The PDK used here is IHP SG13G2 with a modified .lib file: the timing, capacitance and power values were changed, while the .lef, .gds and wire RC files are unchanged. All results below are for the modified .lib, and differ from what the original PDK gives.

<file path="src/rtl/gmsk_frame_sync.sv">
// GMSK hard-decision bit recovery and sync-word frame synchroniser.
// Phase differences are integrated over one symbol per sample; a sync hit locks symbol timing.
module gmsk_frame_sync #(
    parameter int                    PW          = 9,
    parameter int                    OSR         = 8,
    parameter int                    SYNC_LEN    = 16,
    parameter logic [SYNC_LEN-1:0]   SYNC_WORD   = 16'hB5C3,
    parameter int                    MAXERR      = 1,
    parameter int                    PAYLOAD_LEN = 64
) (
    input  logic                            clk,
    input  logic                            rst,
    input  logic                            start,
    input  logic [PW-1:0]                   phase_in,
    input  logic                            phase_valid,
    output logic                            bit_out,
    output logic                            bit_valid,
    output logic                            sync_found,
    output logic [$clog2(SYNC_LEN+1)-1:0]   sync_err,
    output logic                            locked,
    output logic                            frame_done
);
    localparam int SW = PW + $clog2(OSR);
    localparam int HL = SYNC_LEN * OSR;
    localparam int FW = $clog2(HL + 1);
    localparam int EW = $clog2(SYNC_LEN + 1);
    localparam int YW = $clog2(OSR);
    localparam int CW = $clog2(PAYLOAD_LEN + 1);

    typedef enum logic [1:0] {IDLE, HUNT, LOCK} state_t;

    state_t                 state;
    logic [PW-1:0]          prev_phase;
    logic                   have_prev;
    logic signed [PW-1:0]   d_p0;
    logic                   vld_p0;
    logic signed [PW-1:0]   dly [OSR];
    logic signed [SW-1:0]   sum_p1;
    logic                   vld_p1;
    logic [HL-1:0]          hist;
    logic [FW-1:0]          fill;
    logic [YW-1:0]          sym_cnt;
    logic [CW-1:0]          pay_cnt;

    logic                   b_now;
    logic [HL-1:0]          hist_next;
    logic [SYNC_LEN-1:0]    cand;
    logic [EW-1:0]          err_now;
    logic [FW-1:0]          fill_next;

    function automatic logic signed [SW-1:0] sext(input logic signed [PW-1:0] v);
        return SW'(v);
    endfunction

    function automatic logic [FW-1:0] sat_inc(input logic [FW-1:0] v);
        return (v == FW'(HL)) ? v : v + 1'b1;
    endfunction

    function automatic logic [EW-1:0] popcount(input logic [SYNC_LEN-1:0] v);
        logic [EW-1:0] c;
        c = '0;
        for (int i = 0; i < SYNC_LEN; i++) c = c + EW'(v[i]);
        return c;
    endfunction

    // S3 decision and candidate word, taken one symbol apart through the history
    always_comb begin
        b_now     = ~sum_p1[SW-1] && (sum_p1 != '0);
        hist_next = {hist[HL-2:0], b_now};
        cand      = '0;
        for (int k = 0; k < SYNC_LEN; k++) cand[k] = hist_next[k*OSR];
        err_now   = popcount(cand ^ SYNC_WORD);
        fill_next = sat_inc(fill);
    end

    always_ff @(posedge clk) begin
        sync_found <= 1'b0;
        bit_valid  <= 1'b0;
        frame_done <= 1'b0;
        if (rst || !start) begin
            state     <= IDLE;
            have_prev <= 1'b0;
            vld_p0    <= 1'b0;
            vld_p1    <= 1'b0;
            sum_p1    <= '0;
            for (int i = 0; i < OSR; i++) dly[i] <= '0;
            hist      <= '0;
            fill      <= '0;
            sym_cnt   <= '0;
            pay_cnt   <= '0;
            bit_out   <= 1'b0;
            sync_err  <= '0;
            locked    <= 1'b0;
        end else if (state == IDLE) begin
            state <= HUNT;
        end else begin
            // S1: wrapped phase difference
            vld_p0 <= phase_valid;
            if (phase_valid) begin
                prev_phase <= phase_in;
                have_prev  <= 1'b1;
                d_p0       <= have_prev ? $signed(phase_in - prev_phase) : '0;
            end
            // S2: one-symbol sliding sum
            vld_p1 <= vld_p0;
            if (vld_p0) begin
                sum_p1 <= sum_p1 + sext(d_p0) - sext(dly[OSR-1]);
                dly[0] <= d_p0;
                for (int i = 1; i < OSR; i++) dly[i] <= dly[i-1];
            end
            if (frame_done) locked <= 1'b0;
            // S3: history, sync search and payload timing
            if (vld_p1) begin
                hist <= hist_next;
                fill <= fill_next;
                case (state)
                    HUNT: begin
                        if (fill_next == FW'(HL) && err_now <= EW'(MAXERR)) begin
                            sync_found <= 1'b1;
                            sync_err   <= err_now;
                            sym_cnt    <= '0;
                            pay_cnt    <= '0;
                            locked     <= 1'b1;
                            state      <= LOCK;
                        end
                    end
                    LOCK: begin
                        if (sym_cnt == YW'(OSR - 1)) begin
                            sym_cnt   <= '0;
                            bit_out   <= b_now;
                            bit_valid <= 1'b1;
                            pay_cnt   <= pay_cnt + 1'b1;
                            if (pay_cnt == CW'(PAYLOAD_LEN - 1)) begin
                                // stale history must not produce a sync right after the frame
                                frame_done <= 1'b1;
                                hist       <= '0;
                                fill       <= '0;
                                have_prev  <= 1'b0;
                                state      <= HUNT;
                            end
                        end else begin
                            sym_cnt <= sym_cnt + 1'b1;
                        end
                    end
                    default: state <= IDLE;
                endcase
            end
        end
    end
endmodule
</file>
<file path="config.mk">
export PLATFORM = ihp-sg13g2
export DESIGN_NAME = gmsk_frame_sync
export DESIGN_NICKNAME = d
export VERILOG_FILES = /design/src/rtl/gmsk_frame_sync.sv
export SDC_FILE = /design/constraint.sdc
export NUM_CORES = 1
export LEC_CHECK = 0
export ABC_AREA = 1
export BUFFER_PORTS_ARGS = -buffer_cell sg13g2_buf_2
export CAP_MARGIN = 40
export CORE_MARGIN = 20
export CORE_UTILIZATION = 45
export DETAILED_ROUTE_END_ITERATION = 8
export GPL_TIMING_DRIVEN = 0
export LIB_FILES = /design/modified/sg13g2_stdcell_typ_1p20V_25C.lib
export PLACE_DENSITY = 0.63
export SLEW_MARGIN = 0
export SYNTH_ARGS = -nofsm -noshare
export SYNTH_HDL_FRONTEND = slang
export SYNTH_SLANG_ARGS = --single-unit
</file>
<file path="constraint.sdc">
create_clock -name clk -period 2.12 [get_ports clk]
set_clock_uncertainty 0.2 [all_clocks]
set_input_delay 0.212 -clock clk [delete_from_list [all_inputs] [get_ports clk]]
set_output_delay 0.212 -clock clk [all_outputs]
set_load 0.05 [all_outputs]
</file>
<file path="ihp-sg13g2_excerpts/config.mk">
# From ihp-sg13g2/config.mk (excerpt)
# A value set with ?= is a default, which the design's own settings replace.
export DONT_USE_CELLS += \
sg13g2_lgcp_1 \
sg13g2_sighold \
sg13g2_slgcp_1 \
sg13g2_dfrbp_2
export MIN_ROUTING_LAYER    ?= Metal2
export MAX_ROUTING_LAYER    ?= Metal5
</file>
<file path="ihp-sg13g2_excerpts/tech.lef">
# From ihp-sg13g2/lef/sg13g2_tech.lef (excerpt)
LAYER Metal1
  TYPE ROUTING ;
  DIRECTION HORIZONTAL ;
  PITCH 0.42 ;
  WIDTH 0.16 ;
END Metal1
LAYER Metal2
  TYPE ROUTING ;
  DIRECTION VERTICAL ;
  PITCH 0.48 ;
  WIDTH 0.20 ;
END Metal2
LAYER Metal3
  TYPE ROUTING ;
  DIRECTION HORIZONTAL ;
  PITCH 0.42 ;
  WIDTH 0.20 ;
END Metal3
LAYER Metal4
  TYPE ROUTING ;
  DIRECTION VERTICAL ;
  PITCH 0.48 ;
  WIDTH 0.20 ;
END Metal4
LAYER Metal5
  TYPE ROUTING ;
  DIRECTION HORIZONTAL ;
  PITCH 0.42 ;
  WIDTH 0.20 ;
END Metal5
# From ihp-sg13g2/lef/sg13g2_stdcell.lef (excerpt)
SITE CoreSite
  CLASS CORE ;
  SIZE 0.48 BY 3.78 ;
END CoreSite
</file>
<file path="ihp-sg13g2_excerpts/setRC.tcl">
# From ihp-sg13g2/setRC.tcl (excerpt)
# kohm/um and pF/um, for estimates until the routed wires are extracted.
set_layer_rc -layer Metal2 -resistance 2.53519E-03 -capacitance 1.69121E-04
set_layer_rc -layer Metal3 -resistance 1.54329E-03 -capacitance 1.82832E-04
set_layer_rc -layer Metal4 -resistance 6.31424E-04 -capacitance 1.66454E-04
set_layer_rc -layer Metal5 -resistance 6.84051E-04 -capacitance 8.57431E-05
set_wire_rc -signal -resistance 2.07259E-03 -capacitance 1.73072E-04
set_wire_rc -clock -resistance 2.48603E-03 -capacitance 1.44812E-04
</file>
<file path="ihp-sg13g2_excerpts/modified/cells.lib">
/* Modified .lib (not the original IHP SG13G2 values) */
/* An excerpt, not the whole library; the values are the modified ones that the flow read. It holds,
   for a selection of cell families, the type with the most instances after synthesis of the first
   run. It also covers part of the worst setup path after synthesis of the first run. Delay tables
   are given for some arcs of that path, cut to the rows and columns near its slews and loads. The
   other tables are samples, cut to their first index points. Everything else is left out. */
/* /design/modified/sg13g2_stdcell_typ_1p20V_25C.lib (modified) */
library (sg13g2_stdcell_typ_1p20V_25C) {
  delay_model : table_lookup;
  capacitive_load_unit (1,pf);
  leakage_power_unit : "1pW";
  time_unit : "1ns";
  voltage_unit : "1V";
  nom_voltage : 1.2;
  power_lut_template (POWER_7x7ds1) {
    variable_1 : input_transition_time;
    variable_2 : total_output_net_capacitance;
  }
  lu_table_template (TIMING_DELAY_7x7ds1) {
    variable_1 : input_net_transition;
    variable_2 : total_output_net_capacitance;
  }
  power_lut_template (passive_POWER_7x1ds1) {
    variable_1 : input_transition_time;
  }
  cell (sg13g2_a21oi_1) {
    area : 9.072;
    cell_leakage_power : 127.069;
    pin (Y) {
      direction : "output";
      function : "!((A1*A2)+B1)";
      max_capacitance : 0.3;
      internal_power () {
        related_pin : "B1";
        rise_power (POWER_7x7ds1) {
          index_1 ("0.0186, 0.0966");
          index_2 ("0.001, 0.0234, 0.039");
          values ( \
            "0.00266778, 0.00320006, 0.00315096", \
            "0.00259707, 0.00290401, 0.00296115" \
          );
        }
      }
    }
    pin (A1) {
      direction : "input";
      capacitance : 0.00247141;
    }
    pin (A2) {
      direction : "input";
      capacitance : 0.00250058;
    }
    pin (B1) {
      direction : "input";
      capacitance : 0.0023602;
    }
  }
  cell (sg13g2_a21oi_2) {
    area : 14.5152;
    pin (Y) {
      direction : "output";
      function : "!((A1*A2)+B1)";
      max_capacitance : 0.6;
      timing () {
        related_pin : "A1";
        timing_sense : negative_unate;
        timing_type : combinational;
        cell_rise (TIMING_DELAY_7x7ds1) {
          index_1 ("0.0186, 0.0966, 0.174");
          index_2 ("0.001, 0.0468, 0.078");
          values ( \
            "0.0286018, 0.119608, 0.180231", \
            "0.0450896, 0.141298, 0.202229", \
            "0.0537605, 0.159474, 0.221172" \
          );
        }
      }
    }
    pin (A1) {
      direction : "input";
      capacitance : 0.00476669;
    }
    pin (A2) {
      direction : "input";
      capacitance : 0.00498583;
    }
    pin (B1) {
      direction : "input";
      capacitance : 0.00462489;
    }
  }
  cell (sg13g2_and2_1) {
    area : 9.072;
    cell_leakage_power : 111.464;
    pin (X) {
      direction : "output";
      function : "(A*B)";
      max_capacitance : 0.3;
      timing () {
        related_pin : "A";
        timing_sense : positive_unate;
        timing_type : combinational;
        cell_rise (TIMING_DELAY_7x7ds1) {
          index_1 ("0.0186, 0.0966");
          index_2 ("0.001, 0.0234");
          values ( \
            "0.0676235, 0.137784", \
            "0.100457, 0.17161" \
          );
        }
      }
    }
    pin (A) {
      direction : "input";
      capacitance : 0.00269511;
    }
    pin (B) {
      direction : "input";
      capacitance : 0.00268829;
    }
  }
  cell (sg13g2_buf_1) {
    area : 7.2576;
    cell_leakage_power : 58.468;
    pin (X) {
      direction : "output";
      function : "A";
      max_capacitance : 0.3;
    }
    pin (A) {
      direction : "input";
      capacitance : 0.00215022;
    }
  }
  cell (sg13g2_buf_4) {
    area : 14.5152;
    pin (X) {
      direction : "output";
      function : "A";
      max_capacitance : 1.2;
      timing () {
        related_pin : "A";
        timing_sense : positive_unate;
        timing_type : combinational;
        cell_fall (TIMING_DELAY_7x7ds1) {
          index_1 ("0.0186, 0.0966, 0.174");
          index_2 ("0.001, 0.0936");
          values ( \
            "0.0537024, 0.108916", \
            "0.0858668, 0.141947", \
            "0.107091, 0.164966" \
          );
        }
      }
    }
    pin (A) {
      direction : "input";
      capacitance : 0.00351704;
    }
  }
  cell (sg13g2_dfrbpq_1) {
    area : 48.9888;
    cell_leakage_power : 581.988;
    pin (Q) {
      direction : "output";
      function : "IQ";
      max_capacitance : 0.3;
      timing () {
        related_pin : "CLK";
        timing_sense : non_unate;
        timing_type : rising_edge;
        cell_fall (TIMING_DELAY_7x7ds1) {
          index_1 ("0.0186, 0.0966");
          index_2 ("0.001, 0.0234, 0.039");
          values ( \
            "0.124971, 0.169386, 0.197422", \
            "0.155434, 0.199951, 0.228098" \
          );
        }
      }
    }
    pin (CLK) {
      direction : "input";
      capacitance : 0.00229883;
      internal_power () {
        rise_power (passive_POWER_7x1ds1) {
          index_1 ("0.0186, 0.0966, 0.174");
          values ( \
            "0.00817463, 0.00788877, 0.00790831" \
          );
        }
      }
    }
    pin (D) {
      direction : "input";
      capacitance : 0.00117828;
    }
    pin (RESET_B) {
      direction : "input";
      capacitance : 0.00422193;
    }
    ff (IQ,IQN) {
      clear : "RESET_B'";
      clocked_on : "CLK";
      next_state : "D";
    }
  }
  cell (sg13g2_inv_1) {
    area : 5.4432;
    cell_leakage_power : 56.0728;
    pin (Y) {
      direction : "output";
      function : "!(A)";
      max_capacitance : 0.3;
    }
    pin (A) {
      direction : "input";
      capacitance : 0.00329757;
    }
  }
  cell (sg13g2_inv_4) {
    area : 10.8864;
    pin (Y) {
      direction : "output";
      function : "!(A)";
      max_capacitance : 1.2;
      timing () {
        related_pin : "A";
        timing_sense : negative_unate;
        timing_type : combinational;
        cell_rise (TIMING_DELAY_7x7ds1) {
          index_1 ("0.0186, 0.0966");
          index_2 ("0.001, 0.0936, 0.156");
          values ( \
            "0.0135351, 0.0683718, 0.103531", \
            "0.0251635, 0.102727, 0.139247" \
          );
        }
      }
    }
    pin (A) {
      direction : "input";
      capacitance : 0.0129043;
    }
  }
  cell (sg13g2_mux2_1) {
    area : 18.144;
    cell_leakage_power : 167.511;
    pin (X) {
      direction : "output";
      function : "(!S*A0)+(S*A1)";
      max_capacitance : 0.3;
      timing () {
        related_pin : "A0";
        timing_sense : positive_unate;
        timing_type : combinational;
        cell_rise (TIMING_DELAY_7x7ds1) {
          index_1 ("0.0186, 0.0966");
          index_2 ("0.001, 0.0234");
          values ( \
            "0.087094, 0.164946", \
            "0.126244, 0.204463" \
          );
        }
      }
    }
    pin (A0) {
      direction : "input";
      capacitance : 0.00283616;
    }
    pin (A1) {
      direction : "input";
      capacitance : 0.0029423;
    }
    pin (S) {
      direction : "input";
      capacitance : 0.00515132;
    }
  }
  cell (sg13g2_nand2_1) {
    area : 7.2576;
    cell_leakage_power : 77.1833;
    pin (Y) {
      direction : "output";
      function : "!(A*B)";
      max_capacitance : 0.3;
      internal_power () {
        related_pin : "B";
        rise_power (POWER_7x7ds1) {
          index_1 ("0.0186, 0.0966");
          index_2 ("0.001, 0.0234, 0.039");
          values ( \
            "0.00178388, 0.0019188, 0.00189623", \
            "0.00164437, 0.00179431, 0.00179907" \
          );
        }
      }
    }
    pin (A) {
      direction : "input";
      capacitance : 0.00227988;
    }
    pin (B) {
      direction : "input";
      capacitance : 0.00235271;
    }
  }
  cell (sg13g2_nand2_2) {
    area : 10.8864;
    pin (Y) {
      direction : "output";
      function : "!(A*B)";
      max_capacitance : 0.6;
      timing () {
        related_pin : "A";
        timing_sense : negative_unate;
        timing_type : combinational;
        cell_rise (TIMING_DELAY_7x7ds1) {
          index_1 ("0.0186, 0.0966, 0.174");
          index_2 ("0.001, 0.0468");
          values ( \
            "0.0132891, 0.0563505", \
            "0.0253317, 0.0840788", \
            "0.0311505, 0.105926" \
          );
        }
      }
    }
    pin (A) {
      direction : "input";
      capacitance : 0.00441738;
    }
    pin (B) {
      direction : "input";
      capacitance : 0.00451337;
    }
  }
  cell (sg13g2_nor2_1) {
    area : 7.2576;
    cell_leakage_power : 58.0465;
    pin (Y) {
      direction : "output";
      function : "!(A+B)";
      max_capacitance : 0.3;
    }
    pin (A) {
      direction : "input";
      capacitance : 0.00255417;
    }
    pin (B) {
      direction : "input";
      capacitance : 0.00245201;
    }
  }
  cell (sg13g2_nor2_2) {
    area : 10.8864;
    pin (Y) {
      direction : "output";
      function : "!(A+B)";
      max_capacitance : 0.3;
      timing () {
        related_pin : "A";
        timing_sense : negative_unate;
        timing_type : combinational;
        cell_rise (TIMING_DELAY_7x7ds1) {
          index_1 ("0.0186, 0.0966");
          index_2 ("0.001, 0.0234");
          values ( \
            "0.0460917, 0.124258", \
            "0.0733919, 0.160171" \
          );
        }
      }
    }
    pin (A) {
      direction : "input";
      capacitance : 0.00487479;
    }
    pin (B) {
      direction : "input";
      capacitance : 0.00470763;
    }
  }
  cell (sg13g2_o21ai_1) {
    area : 9.072;
    cell_leakage_power : 93.7136;
    pin (Y) {
      direction : "output";
      function : "!((A1+A2)*B1)";
      max_capacitance : 0.3;
      timing () {
        related_pin : "A1";
        timing_sense : negative_unate;
        timing_type : combinational;
        cell_rise (TIMING_DELAY_7x7ds1) {
          index_1 ("0.0186, 0.0966");
          index_2 ("0.001, 0.0234, 0.039");
          values ( \
            "0.0648363, 0.216918, 0.321054", \
            "0.0924879, 0.248351, 0.352762" \
          );
        }
      }
    }
    pin (A1) {
      direction : "input";
      capacitance : 0.00370871;
    }
    pin (A2) {
      direction : "input";
      capacitance : 0.00367466;
    }
    pin (B1) {
      direction : "input";
      capacitance : 0.00353059;
    }
  }
  cell (sg13g2_or2_1) {
    area : 9.072;
    cell_leakage_power : 110.299;
    pin (X) {
      direction : "output";
      function : "(A+B)";
      max_capacitance : 0.3;
      timing () {
        related_pin : "B";
        timing_sense : positive_unate;
        timing_type : combinational;
        cell_fall (TIMING_DELAY_7x7ds1) {
          index_1 ("0.0186, 0.0966");
          index_2 ("0.001, 0.0234, 0.039");
          values ( \
            "0.0627919, 0.11008, 0.136255", \
            "0.0861232, 0.134043, 0.160455" \
          );
        }
      }
    }
    pin (A) {
      direction : "input";
      capacitance : 0.00269094;
    }
    pin (B) {
      direction : "input";
      capacitance : 0.00250386;
    }
  }
  cell (sg13g2_tiehi) {
    area : 7.2576;
    cell_leakage_power : 37.1623;
    pin (L_HI) {
      direction : "output";
      function : "1";
    }
  }
  cell (sg13g2_xnor2_1) {
    area : 14.5152;
    cell_leakage_power : 116.86;
    pin (Y) {
      direction : "output";
      function : "!(A^B)";
      max_capacitance : 0.3;
      timing () {
        related_pin : "A";
        timing_sense : non_unate;
        timing_type : combinational;
        cell_rise (TIMING_DELAY_7x7ds1) {
          index_1 ("0.0186, 0.0966, 0.174");
          index_2 ("0.001, 0.0234");
          values ( \
            "0.0641874, 0.21997", \
            "0.0966866, 0.257928", \
            "0.116876, 0.290713" \
          );
        }
      }
    }
    pin (A) {
      direction : "input";
      capacitance : 0.0059591;
    }
    pin (B) {
      direction : "input";
      capacitance : 0.00539361;
    }
  }
}
</file>
Results with the modified .lib:
Word level (Yosys, flattened, before mapping)
Memory sizes are Yosys's and may differ from the RTL's. Index checks and enable logic that the tools add are counted.

Memories: 1. Word-level logic and storage cells: 135. Memory bits (writable): 72. Bits of input ports: 13. Flip-flop bits (word level): 183.

$add $sub $neg: 21. Multiplexer cells: 45. Equality and inequality tests: 12. Magnitude comparators: 1. Bitwise logic cells: 16. Reduce and logical (&&, ||, !) cells: 21.

Memories: dly (depth 8, width 9, read ports 8, clocked after memory_dff 0, wr ports 8, line 37) `logic signed [PW-1:0] dly [OSR];`.

Operator list (count): $mux W120 (3); $mux W9 (8); $add A5 B1 Y5 (11); $mux W8 (4); $mux W1 (20); $reduce_and A4 Y1 (5); $eq A8 B8 Y1 const B (2); $mux W7 (2); $pmux W7 S2 (1); $add A12 B9 Y12 (1); $reduce_bool A12 Y1 (1); $sub A12 B9 Y12 (1); $ne A3 B3 Y1 const B (3); $not A9 Y9 (1); $sub A9 B9 Y9 (1); $add A8 B1 Y8 const B (1); $or A1 B1 Y1 (8); $reduce_or A4 Y1 (2); $add A7 B1 Y7 const B (1); $eq A7 B6 Y1 const B (1); $not A1 Y1 (7); $mux W2 (3); $mux W3 (2); $ne A2 B2 Y1 const B (3); other kinds (21) (24).

Logic depth before layout (Yosys ltp)
Gate-level depths: netlist of the first run.

Depth after elaboration: 24. Gate-level depth with buffers: 27.

Worst setup path before layout of the first run
Ideal clock, no wire load.

Path type: reg2reg. Start point: register sum_p1[7]. End point: register pay_cnt[0]. Arrival: 1150 ps. Stages on the path, launching flop included: 27. Required time: 1824 ps. Clock period less this slack: 1447 ps. Setup slack: 673 ps. Setup time: 96 ps. Cell sequence: dfrbpq_1 -> inv_4 -> nand2_2 -> nor2_2 -> nand3_1 -> nand2_2 -> nand2_2 -> nand2_1 -> nand2_2 -> nand2_1 -> nand2b_2 -> buf_8 -> nand3_1 -> inv_1 -> a21oi_2 -> nand2b_1 -> nand2_1 -> nand2_1 -> nand2_2 -> or2_1 -> a21oi_2 -> nand3_1 -> buf_4 -> nand2_2 -> buf_8 -> nand3_1 -> a21oi_1.

Cells in the longest elaborated chain, start to end: 22.

Ends and longest elaborated chain: from (decl) (line 38) `logic signed [SW-1:0] sum_p1;`; from (signal assigned) (line 107) `sum_p1 <= sum_p1 + sext(d_p0) - sext(dly[OSR-1]);`; $reduce_bool A12 Y1 (line 68) `b_now = ~sum_p1[SW-1] && (sum_p1 != '0);`; $logic_and A1 B1 Y1 (line 68); $not A9 Y9 (no line); $add A1 B1 Y2 (line 62) `for (int i = 0; i < SYNC_LEN; i++) c = c + EW'(v[i]);`; $add A2 B1 Y3 (line 62); $add A3 B1 Y4 (line 62); $add A4 B1 Y5 (line 62); $add A5 B1 Y5 (11 in series) (line 62); $le A5 B1 Y1 (line 118) `if (fill_next == FW'(HL) && err_now <= EW'(MAXERR)) begin`; $logic_and A1 B1 Y1 (line 118); $ne A2 B2 Y1 (no line); $reduce_and A5 Y1 (no line); to (signal assigned) (line 132) `pay_cnt <= pay_cnt + 1'b1;`; to (decl) (line 43) `logic [CW-1:0] pay_cnt;`.

No other way between the ends. A chain may end at the register's enable or synchronous reset.

Final worst setup path of the first run
Start point: register sum_p1[3]. End point: register pay_cnt[3].

The elaborated chain is that of the path after synthesis.

Cells and area after synthesis of the first run, for the excerpt's cell types
Cells by type: nand2_1 (count 448, total area 3251.4 um^2); dfrbpq_1 (count 255, total area 12492.1 um^2); a21oi_1 (count 178, total area 1614.8 um^2); inv_1 (count 152, total area 827.4 um^2); o21ai_1 (count 115, total area 1043.3 um^2); buf_1 (count 69, total area 500.8 um^2); nor2_1 (count 18, total area 130.6 um^2); xnor2_1 (count 17, total area 246.8 um^2); nand2_2 (count 14, total area 152.4 um^2); or2_1 (count 10, total area 90.7 um^2); inv_4 (count 6, total area 65.3 um^2); a21oi_2 (count 4, total area 58.1 um^2); nor2_2 (count 4, total area 43.5 um^2); and2_1 (count 4, total area 36.3 um^2); mux2_1 (count 1, total area 18.1 um^2); buf_4 (count 1, total area 14.5 um^2); tiehi (count 1, total area 7.3 um^2); other types (11) (count 156, total area 1511.4 um^2); all cells (count 1453, total area 22104.8 um^2).

Worst setup path after synthesis of the first run, arc by arc
Ideal clock, no wire load.

Path type: reg2reg. Launch clock arrival: 0.0000 ns.

Arc by arc: dfrbpq_1 (pins CLK -> Q, edge in and out rise -> fall, input slew 0.0000 ns, fanout 2, load capacitance 0.0151 pF, cell delay 0.1457 ns, arrival at the output 0.1457 ns); inv_4 (pins A -> Y, edge in and out fall -> rise, input slew 0.0446 ns, fanout 3, load capacitance 0.0145 pF, cell delay 0.0265 ns, arrival at the output 0.1722 ns); nand2_2 (pins B -> Y, edge in and out rise -> fall, input slew 0.0218 ns, fanout 1, load capacitance 0.0049 pF, cell delay 0.0280 ns, arrival at the output 0.2002 ns); nor2_2 (pins A -> Y, edge in and out fall -> rise, input slew 0.0182 ns, fanout 1, load capacitance 0.0025 pF, cell delay 0.0510 ns, arrival at the output 0.2513 ns); nand3_1 (pins B -> Y, edge in and out rise -> fall, input slew 0.0332 ns, fanout 4, load capacitance 0.0113 pF, cell delay 0.0789 ns, arrival at the output 0.3302 ns); nand2_2 (pins A -> Y, edge in and out fall -> rise, input slew 0.0762 ns, fanout 3, load capacitance 0.0087 pF, cell delay 0.0314 ns, arrival at the output 0.3616 ns); nand2_2 (pins A -> Y, edge in and out rise -> fall, input slew 0.0252 ns, fanout 2, load capacitance 0.0045 pF, cell delay 0.0243 ns, arrival at the output 0.3859 ns); nand2_1 (pins A -> Y, edge in and out fall -> rise, input slew 0.0181 ns, fanout 1, load capacitance 0.0045 pF, cell delay 0.0212 ns, arrival at the output 0.4070 ns); nand2_2 (pins A -> Y, edge in and out rise -> fall, input slew 0.0236 ns, fanout 2, load capacitance 0.0045 pF, cell delay 0.0240 ns, arrival at the output 0.4310 ns); nand2_1 (pins A -> Y, edge in and out fall -> rise, input slew 0.0190 ns, fanout 1, load capacitance 0.0045 pF, cell delay 0.0214 ns, arrival at the output 0.4524 ns); nand2b_2 (pins B -> Y, edge in and out rise -> fall, input slew 0.0234 ns, fanout 1, load capacitance 0.0080 pF, cell delay 0.0289 ns, arrival at the output 0.4813 ns); buf_8 (pins A -> X, edge in and out fall -> fall, input slew 0.0260 ns, fanout 6, load capacitance 0.0177 pF, cell delay 0.0623 ns, arrival at the output 0.5436 ns); (+3 left out); nand2b_1 (pins A_N -> Y, edge in and out rise -> rise, input slew 0.0433 ns, fanout 2, load capacitance 0.0046 pF, cell delay 0.0476 ns, arrival at the output 0.6857 ns); nand2_1 (pins A -> Y, edge in and out rise -> fall, input slew 0.0214 ns, fanout 1, load capacitance 0.0022 pF, cell delay 0.0236 ns, arrival at the output 0.7092 ns); nand2_1 (pins A -> Y, edge in and out fall -> rise, input slew 0.0171 ns, fanout 1, load capacitance 0.0045 pF, cell delay 0.0210 ns, arrival at the output 0.7302 ns); nand2_2 (pins A -> Y, edge in and out rise -> fall, input slew 0.0226 ns, fanout 3, load capacitance 0.0071 pF, cell delay 0.0275 ns, arrival at the output 0.7577 ns); or2_1 (pins B -> X, edge in and out fall -> fall, input slew 0.0223 ns, fanout 1, load capacitance 0.0048 pF, cell delay 0.0720 ns, arrival at the output 0.8297 ns); a21oi_2 (pins A1 -> Y, edge in and out fall -> rise, input slew 0.0243 ns, fanout 2, load capacitance 0.0046 pF, cell delay 0.0370 ns, arrival at the output 0.8667 ns); nand3_1 (pins A -> Y, edge in and out rise -> fall, input slew 0.0328 ns, fanout 1, load capacitance 0.0034 pF, cell delay 0.0411 ns, arrival at the output 0.9078 ns); buf_4 (pins A -> X, edge in and out fall -> fall, input slew 0.0358 ns, fanout 9, load capacitance 0.0238 pF, cell delay 0.0744 ns, arrival at the output 0.9822 ns); nand2_2 (pins A -> Y, edge in and out fall -> rise, input slew 0.0288 ns, fanout 3, load capacitance 0.0161 pF, cell delay 0.0298 ns, arrival at the output 1.0120 ns); buf_8 (pins A -> X, edge in and out rise -> rise, input slew 0.0332 ns, fanout 10, load capacitance 0.0232 pF, cell delay 0.0616 ns, arrival at the output 1.0736 ns); nand3_1 (pins A -> Y, edge in and out rise -> fall, input slew 0.0221 ns, fanout 1, load capacitance 0.0025 pF, cell delay 0.0351 ns, arrival at the output 1.1087 ns); a21oi_1 (pins A2 -> Y, edge in and out fall -> rise, input slew 0.0351 ns, fanout 1, load capacitance 0.0012 pF, cell delay 0.0415 ns, arrival at the output 1.1502 ns).

Arrival: 1.1502 ns. Required time: 1.8235 ns. Setup slack: 0.6733 ns.

Results with the modified .lib:
==> results of run 1 <==
==> area by class of cell <==
type                    count  area, um^2
fillers                  2617       21200
flip-flops and latches    255       12500
multi-input cells         962        8110
tie cells                 255        1850
clock buffers              42        1670
inverters                 163         929
repair buffers            101         876
plain buffers              72         562
==> metal layers <==
layer   track usage (%)  vias to the layer above  routed length, um
Metal5                0                        -                  0
Metal1                -                     5376                  -
Metal3             10.7                      115              15200
Metal4            0.145                        0                809
Metal2             19.1                     4166              21700
==> cells by family after synthesis <==
group	Yosys count	synth area share, %
compound gates	303	12.6
simple gates	637	22.6
flops	255	56.5
mux	1	0.0821
other cells	1	0.0328
xor+xnor	21	1.38
buf+inv	235	6.75
==> registers in the layout (all words and copies together), names as in the netlist, 2 cells and up <==
register	cells
hist	120
dly	72
sum_p1	12
d_p0	9
prev_phase	9
fill	8
pay_cnt	7
sync_err	5
sym_cnt	3
state	2
==> per-stage QoR <==
| stage | util [%] | hold WS, ns | cells | total power (W) | area, um^2 |
|---|---|---|---|---|---|
| 6_report | 55.6 | 0.00731 | 1850 | 0.00850 | 26500 |
| 4_1_cts | 55.5 | 0.00674 | 1850 | 0.00854 | 26500 |
| 3_3_place_gp | 50.6 | 0.00233 | 1729 | 0.00540 | 24100 |
| 5_1_grt | 55.6 | 0.0231 | 1850 | 0.00879 | 26500 |
| 3_5_place_dp | 51.7 | 0.00543 | 1798 | 0.00543 | 24600 |
| 2_1_floorplan | - | -0.0000702 | 1707 | 0.00531 | 23900 |
==> cell usage after synthesis, types with 3 or more instances <==
library cell / count
nand3b_1: 3
o21ai_1: 115
or2_1: 10
and2_1: 4
nor2_1: 18
nand3_1: 96
a21oi_2: 4
buf_1: 69
dfrbpq_1: 255
nand2_2: 14
inv_4: 6
nand2b_2: 3
nand2_1: 448
xnor2_1: 17
a21o_1: 6
a21oi_1: 178
nor2_2: 4
inv_2: 5
inv_1: 152
xor2_1: 4
nand2b_1: 32
==> final timing paths <==
kind / start / endpoint / slack [ns] / cells past startpoint
setup reg to reg: sum_p1[3]$_SDFFE_PP0P_ / pay_cnt[3]$_SDFFE_PP0P_ / 0.21 / 27
hold reg to reg: hist[46]$_SDFFE_PP0P_ / hist[47]$_SDFFE_PP0P_ / 0.007 / 2
hold / removal: hist[46]$_SDFFE_PP0P_ / hist[47]$_SDFFE_PP0P_ / 0.007 / 2
setup / recovery: sum_p1[3]$_SDFFE_PP0P_ / pay_cnt[3]$_SDFFE_PP0P_ / 0.21 / 27
==> repair_timing <==
item                       CTS  global route
hold buffers                 9             0
pin swaps                    1             3
setup buffers                1             0
setup endpoints to repair    1            10
hold endpoints to repair    10             0
resized for setup            0             4
==> power by group through the flow <==
stage               Sequential, W  Clock [W]  Combinational, W
finish                    0.00493    0.00307          0.000489
global route              0.00494    0.00329          0.000560
global placement          0.00497          0          0.000439
CTS                       0.00494    0.00313          0.000478
floorplan                 0.00495          0          0.000364
detailed placement        0.00497          0          0.000464
==> critical path, delay by kind of cell (launching register included) <==
family | cells | cell delay [ns]
compound gates | 2 | 0.13
buf+inv | 7 | 0.49
flops | 1 | 0.16
simple gates | 18 | 0.81
==> impl_results.md, run 1 <==
- CTS clock-pin slew for the worst setup and hold paths: ~0.02 ns
- DR iter-0 viols: 490
- Max-cap check violation count: 0
- CP required: 2.06 ns
- CORE AREA: 47700 um^2
- Synth top area share: about 57%
- Max-fanout violation count: 0
- Switching power: 0.00161 W
- Num rows: 57
- Share of cells above drive strength 1: 5.73%
- Int Power: 0.00688 W
- Slowest CP cell: dfrbpq_1
- Period utilization: about nine tenths
- Commonest cells after routing, fill and taps aside: 448 x nand2_1, 255 x dfrbpq_1, 255 x tiehi
- Crit-path max FO: 8
- Cell taking the most area after synthesis: dfrbpq_1
- Switching fraction of total power: around a fifth
- Root Driver: buf_8
- Actual slew at the worst max-slew pin: 0.369 ns
- Overall Global Routing Usage: between 7 and 8%
- Crit end category: register
- HPWL Detailed: 28.8 mm
- Synth Cell Area: 22100 um^2
- DRC errors left: 0
- Die X: 262 um
- Worst slack at placement: 0.0157 ns
- Largest net degree at the start of global routing: 9
- Die Span Y: 262 um
- Yosys warns: 1
- Pwr per Cell Area: approximately 320 nW/um^2
- Htree depth: 3
- Critical Path AT: 1.85 ns
- Unrepaired setup endpoints after global routing: no
- Crit start category: register
- Top cells by area, synth: dfrbpq_1 57%, nand2_1 15%, a21oi_1 7.3%
- Mapped Cells: 1453
- Seq/Total Area, Yosys: 56.5%
- Area growth, synth to finish: 19.9%
- Vias per std cell: 5.22
- Detailed Routing Iterations Pass 1: 4
- Setup ws final: ~0.21 ns
- Fmax: 0.523 GHz
- Fin crit period: 1.91 ns
- Worst path max stage delay: 0.16 ns
- Netlist cell types: 28
- Gate power share: 5.8%
- Seq cells post-synth: 255
- Vias: 9657
- Starting density of the core: 46.4%
- Worst vdd ir: 18.1 mV
- Clk sink count: 255
- Status: completed
- Clock latency on the worst-skew pair: 0.24 ns
- I/O Pins: 23
- CTS tree: built
- Post-Route WL: 37.7 mm
- Port bufs: 22
- Clock network power share: 36.2%
- Setup CP Type: register to register
- DIE AREA: 68500 um^2
- Global-route wire length before repair: 60.6 mm
- Final setup vio count: 0
- N_taps: 0
- Synth Flop Type: dfrbpq_1
- Wire length per cell: a little over 20 um
- Power share of the sequential group: around 58%
- Syn_area_per_cell: 15.2 um^2
- GPL Wtd Cong: 0.464
- Max_slew headroom: between 80% and 90%
- Max clock buf depth: 3
- Grt total ovfl: 0
- Commonest non-fill, non-tap cell in the layout: nand2_1
- DRT antenna net count: 0
- Initial antenna violation count: 0
- Final hold viol count: 0
- Setup TNS: 0 ns
- Cell mode on critical path: nand3_1
- Vias in the first global route: 9775
- Static Leak: approximately 1000 nW
- Slew Viols, Final: 0
- CTS buffer count: approximately 40
- Type of the worst min-delay path: register to register
- Final nets: 1864
- N_diodes: 0
Note: power is estimated with default switching activity, not from simulation.
==> inputs of run 2 (changes only) <==
--- a/config.mk
+++ b/config.mk
@@ -14,6 +14,7 @@
 export GPL_TIMING_DRIVEN = 0
 export LIB_FILES = /design/modified/sg13g2_stdcell_typ_1p20V_25C.lib
 export PLACE_DENSITY = 0.63
+export RECOVER_POWER = 100
 export SLEW_MARGIN = 0
 export SYNTH_ARGS = -nofsm -noshare
 export SYNTH_HDL_FRONTEND = slang
Results with the modified .lib:
==> run 2 against run 1 <==
Sequential power hardly changed. Via count is 0.45% higher. Critical path depth stayed put. Wire length is 0.14% higher. Core utilization is 0.061 points lower. Final cell count stayed put. Maximum frequency hardly changed. Worst hold slack hardly changed. Design area is 0.11% lower. Combinational power hardly changed. Register-to-register slack hardly changed. Global-route usage stayed put. Critical endpoint unchanged.
==> impl_results.md, run 2 (synthesis results as in run 1) <==
- Status: completed
- Overall Power: 0.00849 W (about the same)
- Fin cells: 1850 (unchanged)
- Port bufs: 22 (unchanged)
- DR iter-0 viols: 492 (+0.41%)
- Placed cell area: 24600 um^2 (unchanged)
- I/O Pins: 23 (unchanged)
- Largest net degree at the start of global routing: 9 (unchanged)
- N_diodes: 0 (unchanged)
- Overall Global Routing Usage: 7.26% (unchanged)
- CORE AREA: 47700 um^2 (unchanged)
- Post-Layout Inst Area: 26500 um^2 (-0.11%)
- Critical Path AT: 1.85 ns (about the same)
- Final hold viol count: 0 (unchanged)
- Post-Route WL: 37.8 mm (+0.14%)
- Crit-path max FO: 8 (unchanged)
- Metal2 GRT Util: 19.1% (unchanged)
- Setup CP Type: register to register
- Switching fraction of total power: 19.0% (about the same)
- Clock latency on the worst-skew pair: 0.24 ns (about the same)
- Max clock buf depth: 3 (unchanged)
- Die X: 262 um (unchanged)
- Switching power: 0.00161 W (-0.10%)
- Setup TNS: 0 ns (unchanged)
- Clk sink count: 255 (unchanged)
- Actual slew at the worst max-slew pin: 0.363 ns (-0.00564 ns)
- Busiest grt layer: Metal2
- Initial antenna violation count: 0 (unchanged)
- Metal4 Use GR: 0.145% (unchanged)
- Period utilization: 90.1% (about the same)
- Placed cell count: 1798 (unchanged)
- Max-fanout violation count: 0 (unchanged)
- Crit end category: register
- N_taps: 0 (unchanged)
- Pwr per Cell Area: 321 nW/um^2 (about the same)
- Power share of the sequential group: 58.1% (about the same)
- GPL Wtd Cong: 0.464 (unchanged)
- Largest register FFs: 120 (unchanged)
- Vias: 9700 (+0.45%)
- Worst vdd ir: 18.1 mV (about the same)
- Final nets: 1864 (unchanged)
- Fin crit period: 1.91 ns (-0.00114 ns)
- Int Power: 0.00688 W (about the same)
- Largest register by flop count: hist
- Vias per std cell: 5.24 (+0.45%)
- CP required: 2.06 ns (about the same)
- HPWL Detailed: 28.8 mm (unchanged)
- Largest registers: hist (120), dly (72), sum_p1 (12)
- Final setup vio count: 0 (unchanged)
- Max-cap check violation count: 0 (unchanged)
- CTS tree: built
- Area growth, synth to finish: 19.7%
- Detailed Routing Iterations Pass 1: 4 (unchanged)
- Commonest non-fill, non-tap cell in the layout: nand2_1
- Grt total ovfl: 0 (unchanged)
- CTS buffer count: 41 (unchanged)
- Commonest cells after routing, fill and taps aside: 449 x nand2_1, 255 x dfrbpq_1, 255 x tiehi
- Die Span Y: 262 um (unchanged)
- Slew Viols, Final: 0 (unchanged)
- DRC errors left: 0 (unchanged)
- Share of cells above drive strength 1: 5.03% (-0.70 points)
- Crit start category: register
- Type of the worst min-delay path: register to register
- Gate power share: 5.8% (about the same)
- DIE AREA: 68500 um^2 (unchanged)
- Static Leak: 1000 nW (about the same)
- Global-route wire length before repair: 60.6 mm (unchanged)
- Vias in the first global route: 9775 (unchanged)
- Clock network power share: 36.2% (about the same)
- Fmax: 0.524 GHz (about the same)
- Area of the multi-input gates: 8100 um^2 (-0.11%)
- Num rows: 57 (unchanged)
- Final core utilization: 55.5% (-0.061 points)
- Wire length per cell: 20.4 um (+0.14%)
- Unrepaired setup endpoints after global routing: no
- Max_slew headroom: 85.5% (+0.22 points)
- DRT antenna net count: 0 (unchanged)
- Grt Metal3 use: 10.7% (unchanged)
- Final-layout fill cell count: 2626 (+0.34%)
- Sequential cell area: 12500 um^2 (unchanged)
- Starting density of the core: 46.4% (unchanged)
- Htree depth: 3 (unchanged)
- CTS clock-pin slew for the worst setup and hold paths: 0.02 ns (about the same)
- Root Driver: buf_8
[run 2: changes by cell type in the layout (fill, tap and decap cells not counted)]
| cell | delta |
|---|---|
| a21oi_1 | +1 |
| a21oi_2 | -1 |
| buf_2 | -11 |
| nand2_2 | -1 |
| nand2_1 | +1 |
| buf_1 | +11 |
[run 2: power groups by stage]
stage	clock, W	sequential (W)	combinational [W]
after global routing	0.00329	0.00494	0.000559
after detailed placement	0	0.00497	0.000464
after CTS	0.00313	0.00494	0.000478
final	0.00307	0.00493	0.000489
after global placement	0	0.00497	0.000439
after floorplan	0	0.00495	0.000364
[run 2: layer usage]
layer / wire length (um) / up-vias
Metal2: 21500 / 4192
Metal1: - / 5374
Metal5: 0 / -
Metal4: 1010 / 0
Metal3: 15200 / 134
[run 2: worst max-delay path: stages (launching register included)]
cell	delay, ns
dfrbpq_1	0.16
inv_4	0.03
nand2_1	0.04
nor2_2	0.07
nand3_1	0.10
buf_4	0.10
nand3_1	0.03
nand3_1	0.06
nand2_1	0.03
nand2b_2	0.03
buf_8	0.06
nand2_2	0.02
nand2_2	0.03
nand3_1	0.03
nand3_1	0.08
nand2_1	0.04
nand2b_2	0.03
nand3_1	0.04
inv_1	0.03
a21oi_1	0.08
nand3_1	0.07
buf_4	0.08
buf_4	0.08
nand2_2	0.03
buf_8	0.06
buf_4	0.08
nand3_1	0.04
a21oi_1	0.06
[run 2: final timing paths]
| check | startpoint | end | slack [ns] | depth (start not counted) |
|---|---|---|---|---|
| min reg2reg | hist[46]$_SDFFE_PP0P_ | hist[47]$_SDFFE_PP0P_ | 0.007 | 2 |
| max reg2reg | sum_p1[3]$_SDFFE_PP0P_ | pay_cnt[3]$_SDFFE_PP0P_ | 0.21 | 27 |
| max | sum_p1[3]$_SDFFE_PP0P_ | pay_cnt[3]$_SDFFE_PP0P_ | 0.21 | 27 |
| min | hist[46]$_SDFFE_PP0P_ | hist[47]$_SDFFE_PP0P_ | 0.007 | 2 |
[run 2: area by class of cell]
class / count / share of cell area, %
tie: 255 / 6.99
buffer: 72 / 2.13
clock buffer: 42 / 6.32
timing repair buffer: 101 / 3.24
sequential: 255 / 47.2
inverter: 163 / 3.51
multi-input combinational: 962 / 30.6
[run 2: repair_timing]
action                                  in CTS  in global routing
endpoints found under the setup margin       1                 10
setup buffers                                1                  0
hold endpoints to repair                    10                  0
hold buffers                                 9                  0
pin swaps                                    1                  3
gates resized for setup                      0                  4
[run 2: through the flow]
step	setup WS [ns]	hold WS, ns
finish	0.210	0.00733
global route	0.00690	0.0231
CTS	0.0350	0.00674
detailed placement	0.0157	0.00543
global placement	0.355	0.00233
floorplan	0.673	-0.0000702
==> inputs of run 3 (changes only) <==
--- a/config.mk
+++ b/config.mk
@@ -6,7 +6,7 @@
 export NUM_CORES = 1
 export LEC_CHECK = 0
 export ABC_AREA = 1
-export BUFFER_PORTS_ARGS = -buffer_cell sg13g2_buf_2
+export BUFFER_PORTS_ARGS = -buffer_cell sg13g2_buf_1
 export CAP_MARGIN = 40
 export CORE_MARGIN = 20
 export CORE_UTILIZATION = 45
Results with the modified .lib:
==> run 3 against run 2 <==
Combinational power fell by 1%. Core utilization barely moved. Worst hold slack worse by 0.00079 ns. Critical path depth stayed put.
==> impl_results.md, run 3 (synthesis results as in run 1) <==
- Status: completed
- Htree depth: 3 (unchanged)
- DIE AREA: 68500 um^2 (unchanged)
- Vias: 9618 (-0.85%)
- Grt total ovfl: 0 (unchanged)
- I/O Pins: 23 (unchanged)
- Crit end category: register
- CTS tree: built
- R2R setup slack: 0.19 ns (-0.02 ns)
- Vias in the first global route: 9909 (+1.4%)
- Worst path max stage delay: 0.16 ns (about the same)
- CP required: 2.06 ns (about the same)
- Type of the worst min-delay path: register to register
- Port bufs: 22 (unchanged)
- Static Leak: 996 nW (-0.69%)
- CTS clock-pin slew for the worst setup and hold paths: 0.02 ns (about the same)
- Actual slew at the worst max-slew pin: 0.344 ns (-0.0191 ns)
- Slew Viols, Final: 0 (unchanged)
- HPWL Detailed: 28.8 mm (-0.25%)
- Detailed Routing Iterations Pass 1: 4 (unchanged)
- Pwr per Cell Area: 321 nW/um^2 (+0.11%)
- Fin crit period: 1.93 ns (+0.0209 ns)
- N_taps: 0 (unchanged)
- DR iter-0 viols: 375 (-24%)
- CTS buffer count: 41 (unchanged)
- Initial antenna violation count: 0 (unchanged)
- Starting density of the core: 46.4% (unchanged)
- Area growth, synth to finish: 19.7% (about the same)
- Final setup vio count: 0 (unchanged)
- Period utilization: 91.1% (+0.99 points)
- Overall Global Routing Usage: 7.37% (+0.10 points)
- Final hold viol count: 0 (unchanged)
- Crit start category: register
- Fmax: 0.518 GHz (-1.1%)
- Die X: 262 um (unchanged)
- Fin cells: 1850 (unchanged)
- Clk sink count: 255 (unchanged)
- Largest register FFs: 120 (unchanged)
- Num rows: 57 (unchanged)
- Root Driver: buf_8
- Placed cell count: 1798 (unchanged)
- Largest registers: hist (120), dly (72), sum_p1 (12)
- Crit-path max FO: 8 (unchanged)
- Cell mode on critical path: nand3_1
- Final nets: 1864 (unchanged)
- Max_slew headroom: 86.3% (+0.76 points)
- Largest register by flop count: hist
- Setup TNS: 0 ns (unchanged)
- Setup CP Type: register to register
- Largest net degree at the start of global routing: 9 (unchanged)
- Vias per std cell: 5.20 (-0.85%)
- Die Span Y: 262 um (unchanged)
- Wire length per cell: 20.4 um (-0.16%)
- DRT antenna net count: 0 (unchanged)
- Share of cells above drive strength 1: 4.54% (-0.49 points)
- DRC errors left: 0 (unchanged)
- Worst vdd ir: 6.96 mV (-61%)
- Max clock buf depth: 3 (unchanged)
- Commonest cells after routing, fill and taps aside: 448 x nand2_1, 255 x dfrbpq_1, 255 x tiehi
- CORE AREA: 47700 um^2 (unchanged)
- Critical Path AT: 1.87 ns (+0.02 ns)
- Max-cap check violation count: 0 (unchanged)
- Global-route wire length before repair: 61.0 mm (+0.73%)
- Clock latency on the worst-skew pair: 0.24 ns (about the same)
- Commonest non-fill, non-tap cell in the layout: nand2_1
- Slowest CP cell: dfrbpq_1
- N_diodes: 0 (unchanged)
- Max-fanout violation count: 0 (unchanged)
- GPL Wtd Cong: 0.464 (about the same)
- Post-Route WL: 37.7 mm (-0.16%)
==> run 3: cell types whose count changed in the layout (fill, tap and decap cells not counted) <==
cell     delta
a21oi_2     +1
a21oi_1     -1
nand2_1     -1
buf_4       -1
nand2_2     +1
buf_2      -10
buf_1      +11
==> run 3: per-stage QoR <==
stage	utilization [%]	hold WS [ns]	area, um^2	setup slack (ns)	power [W]
final	55.5	0.00655	26500	0.189	0.00850
after CTS	55.4	0.00741	26400	0.00323	0.00856
after global routing	55.5	0.0205	26500	-0.00683	0.00882
after global placement	50.6	0.00150	24100	0.352	0.00540
after detailed placement	51.6	0.00237	24600	0.0147	0.00543
after floorplan	-	-0.0000702	23900	0.673	0.00531
==> run 3: worst paths after layout <==
path,end,cells past startpoint,startpoint
max reg2reg,sym_cnt[1]$_SDFFE_PP0P_,27,sum_p1[1]$_SDFFE_PP0P_
min,sync_err[2]$_SDFFE_PP0P_,2,sync_err[2]$_SDFFE_PP0P_
max,sym_cnt[1]$_SDFFE_PP0P_,27,sum_p1[1]$_SDFFE_PP0P_
min reg2reg,sync_err[2]$_SDFFE_PP0P_,2,sync_err[2]$_SDFFE_PP0P_
==> run 3: cell type report <==
cell class                      instances  area [um^2]
Fill cell                            2644        21200
Sequential cell                       255        12500
Multi-Input combinational cell        962         8110
Tie cell                              255         1850
Clock buffer                           42         1670
Inverter                              163          929
Timing Repair Buffer                  101          831
Buffer                                 72          562
==> run 3: power breakdown <==
group          switching (W)  internal [W]
Sequential         0.0000385       0.00490
Combinational       0.000306      0.000176
Clock                0.00127       0.00181
==> run 3: worst max-delay path: cells and delay by family, from the launching register on <==
family | cells | cell delay [ns]
DFF | 1 | 0.16
buffers and inverters | 7 | 0.52
AOI/OAI and AO/OA | 2 | 0.11
and+or+nand+nor | 18 | 0.84
==> run 3: metal layers <==
metal / GRT usage, % / wire length (um) / vias up
Metal1: - / - / 5384
Metal4: 0 / 566 / 0
Metal2: 19.1 / 21700 / 4141
Metal3: 11.2 / 15400 / 93
Metal5: 0 / 0 / -
==> run 3: timing repair <==
action,4_1_cts,5_1_grt
hold buffers,9,0
setup buffers,0,1
endpoints found under the setup margin,0,8
hold endpoints to repair,10,0
resized for setup,0,3
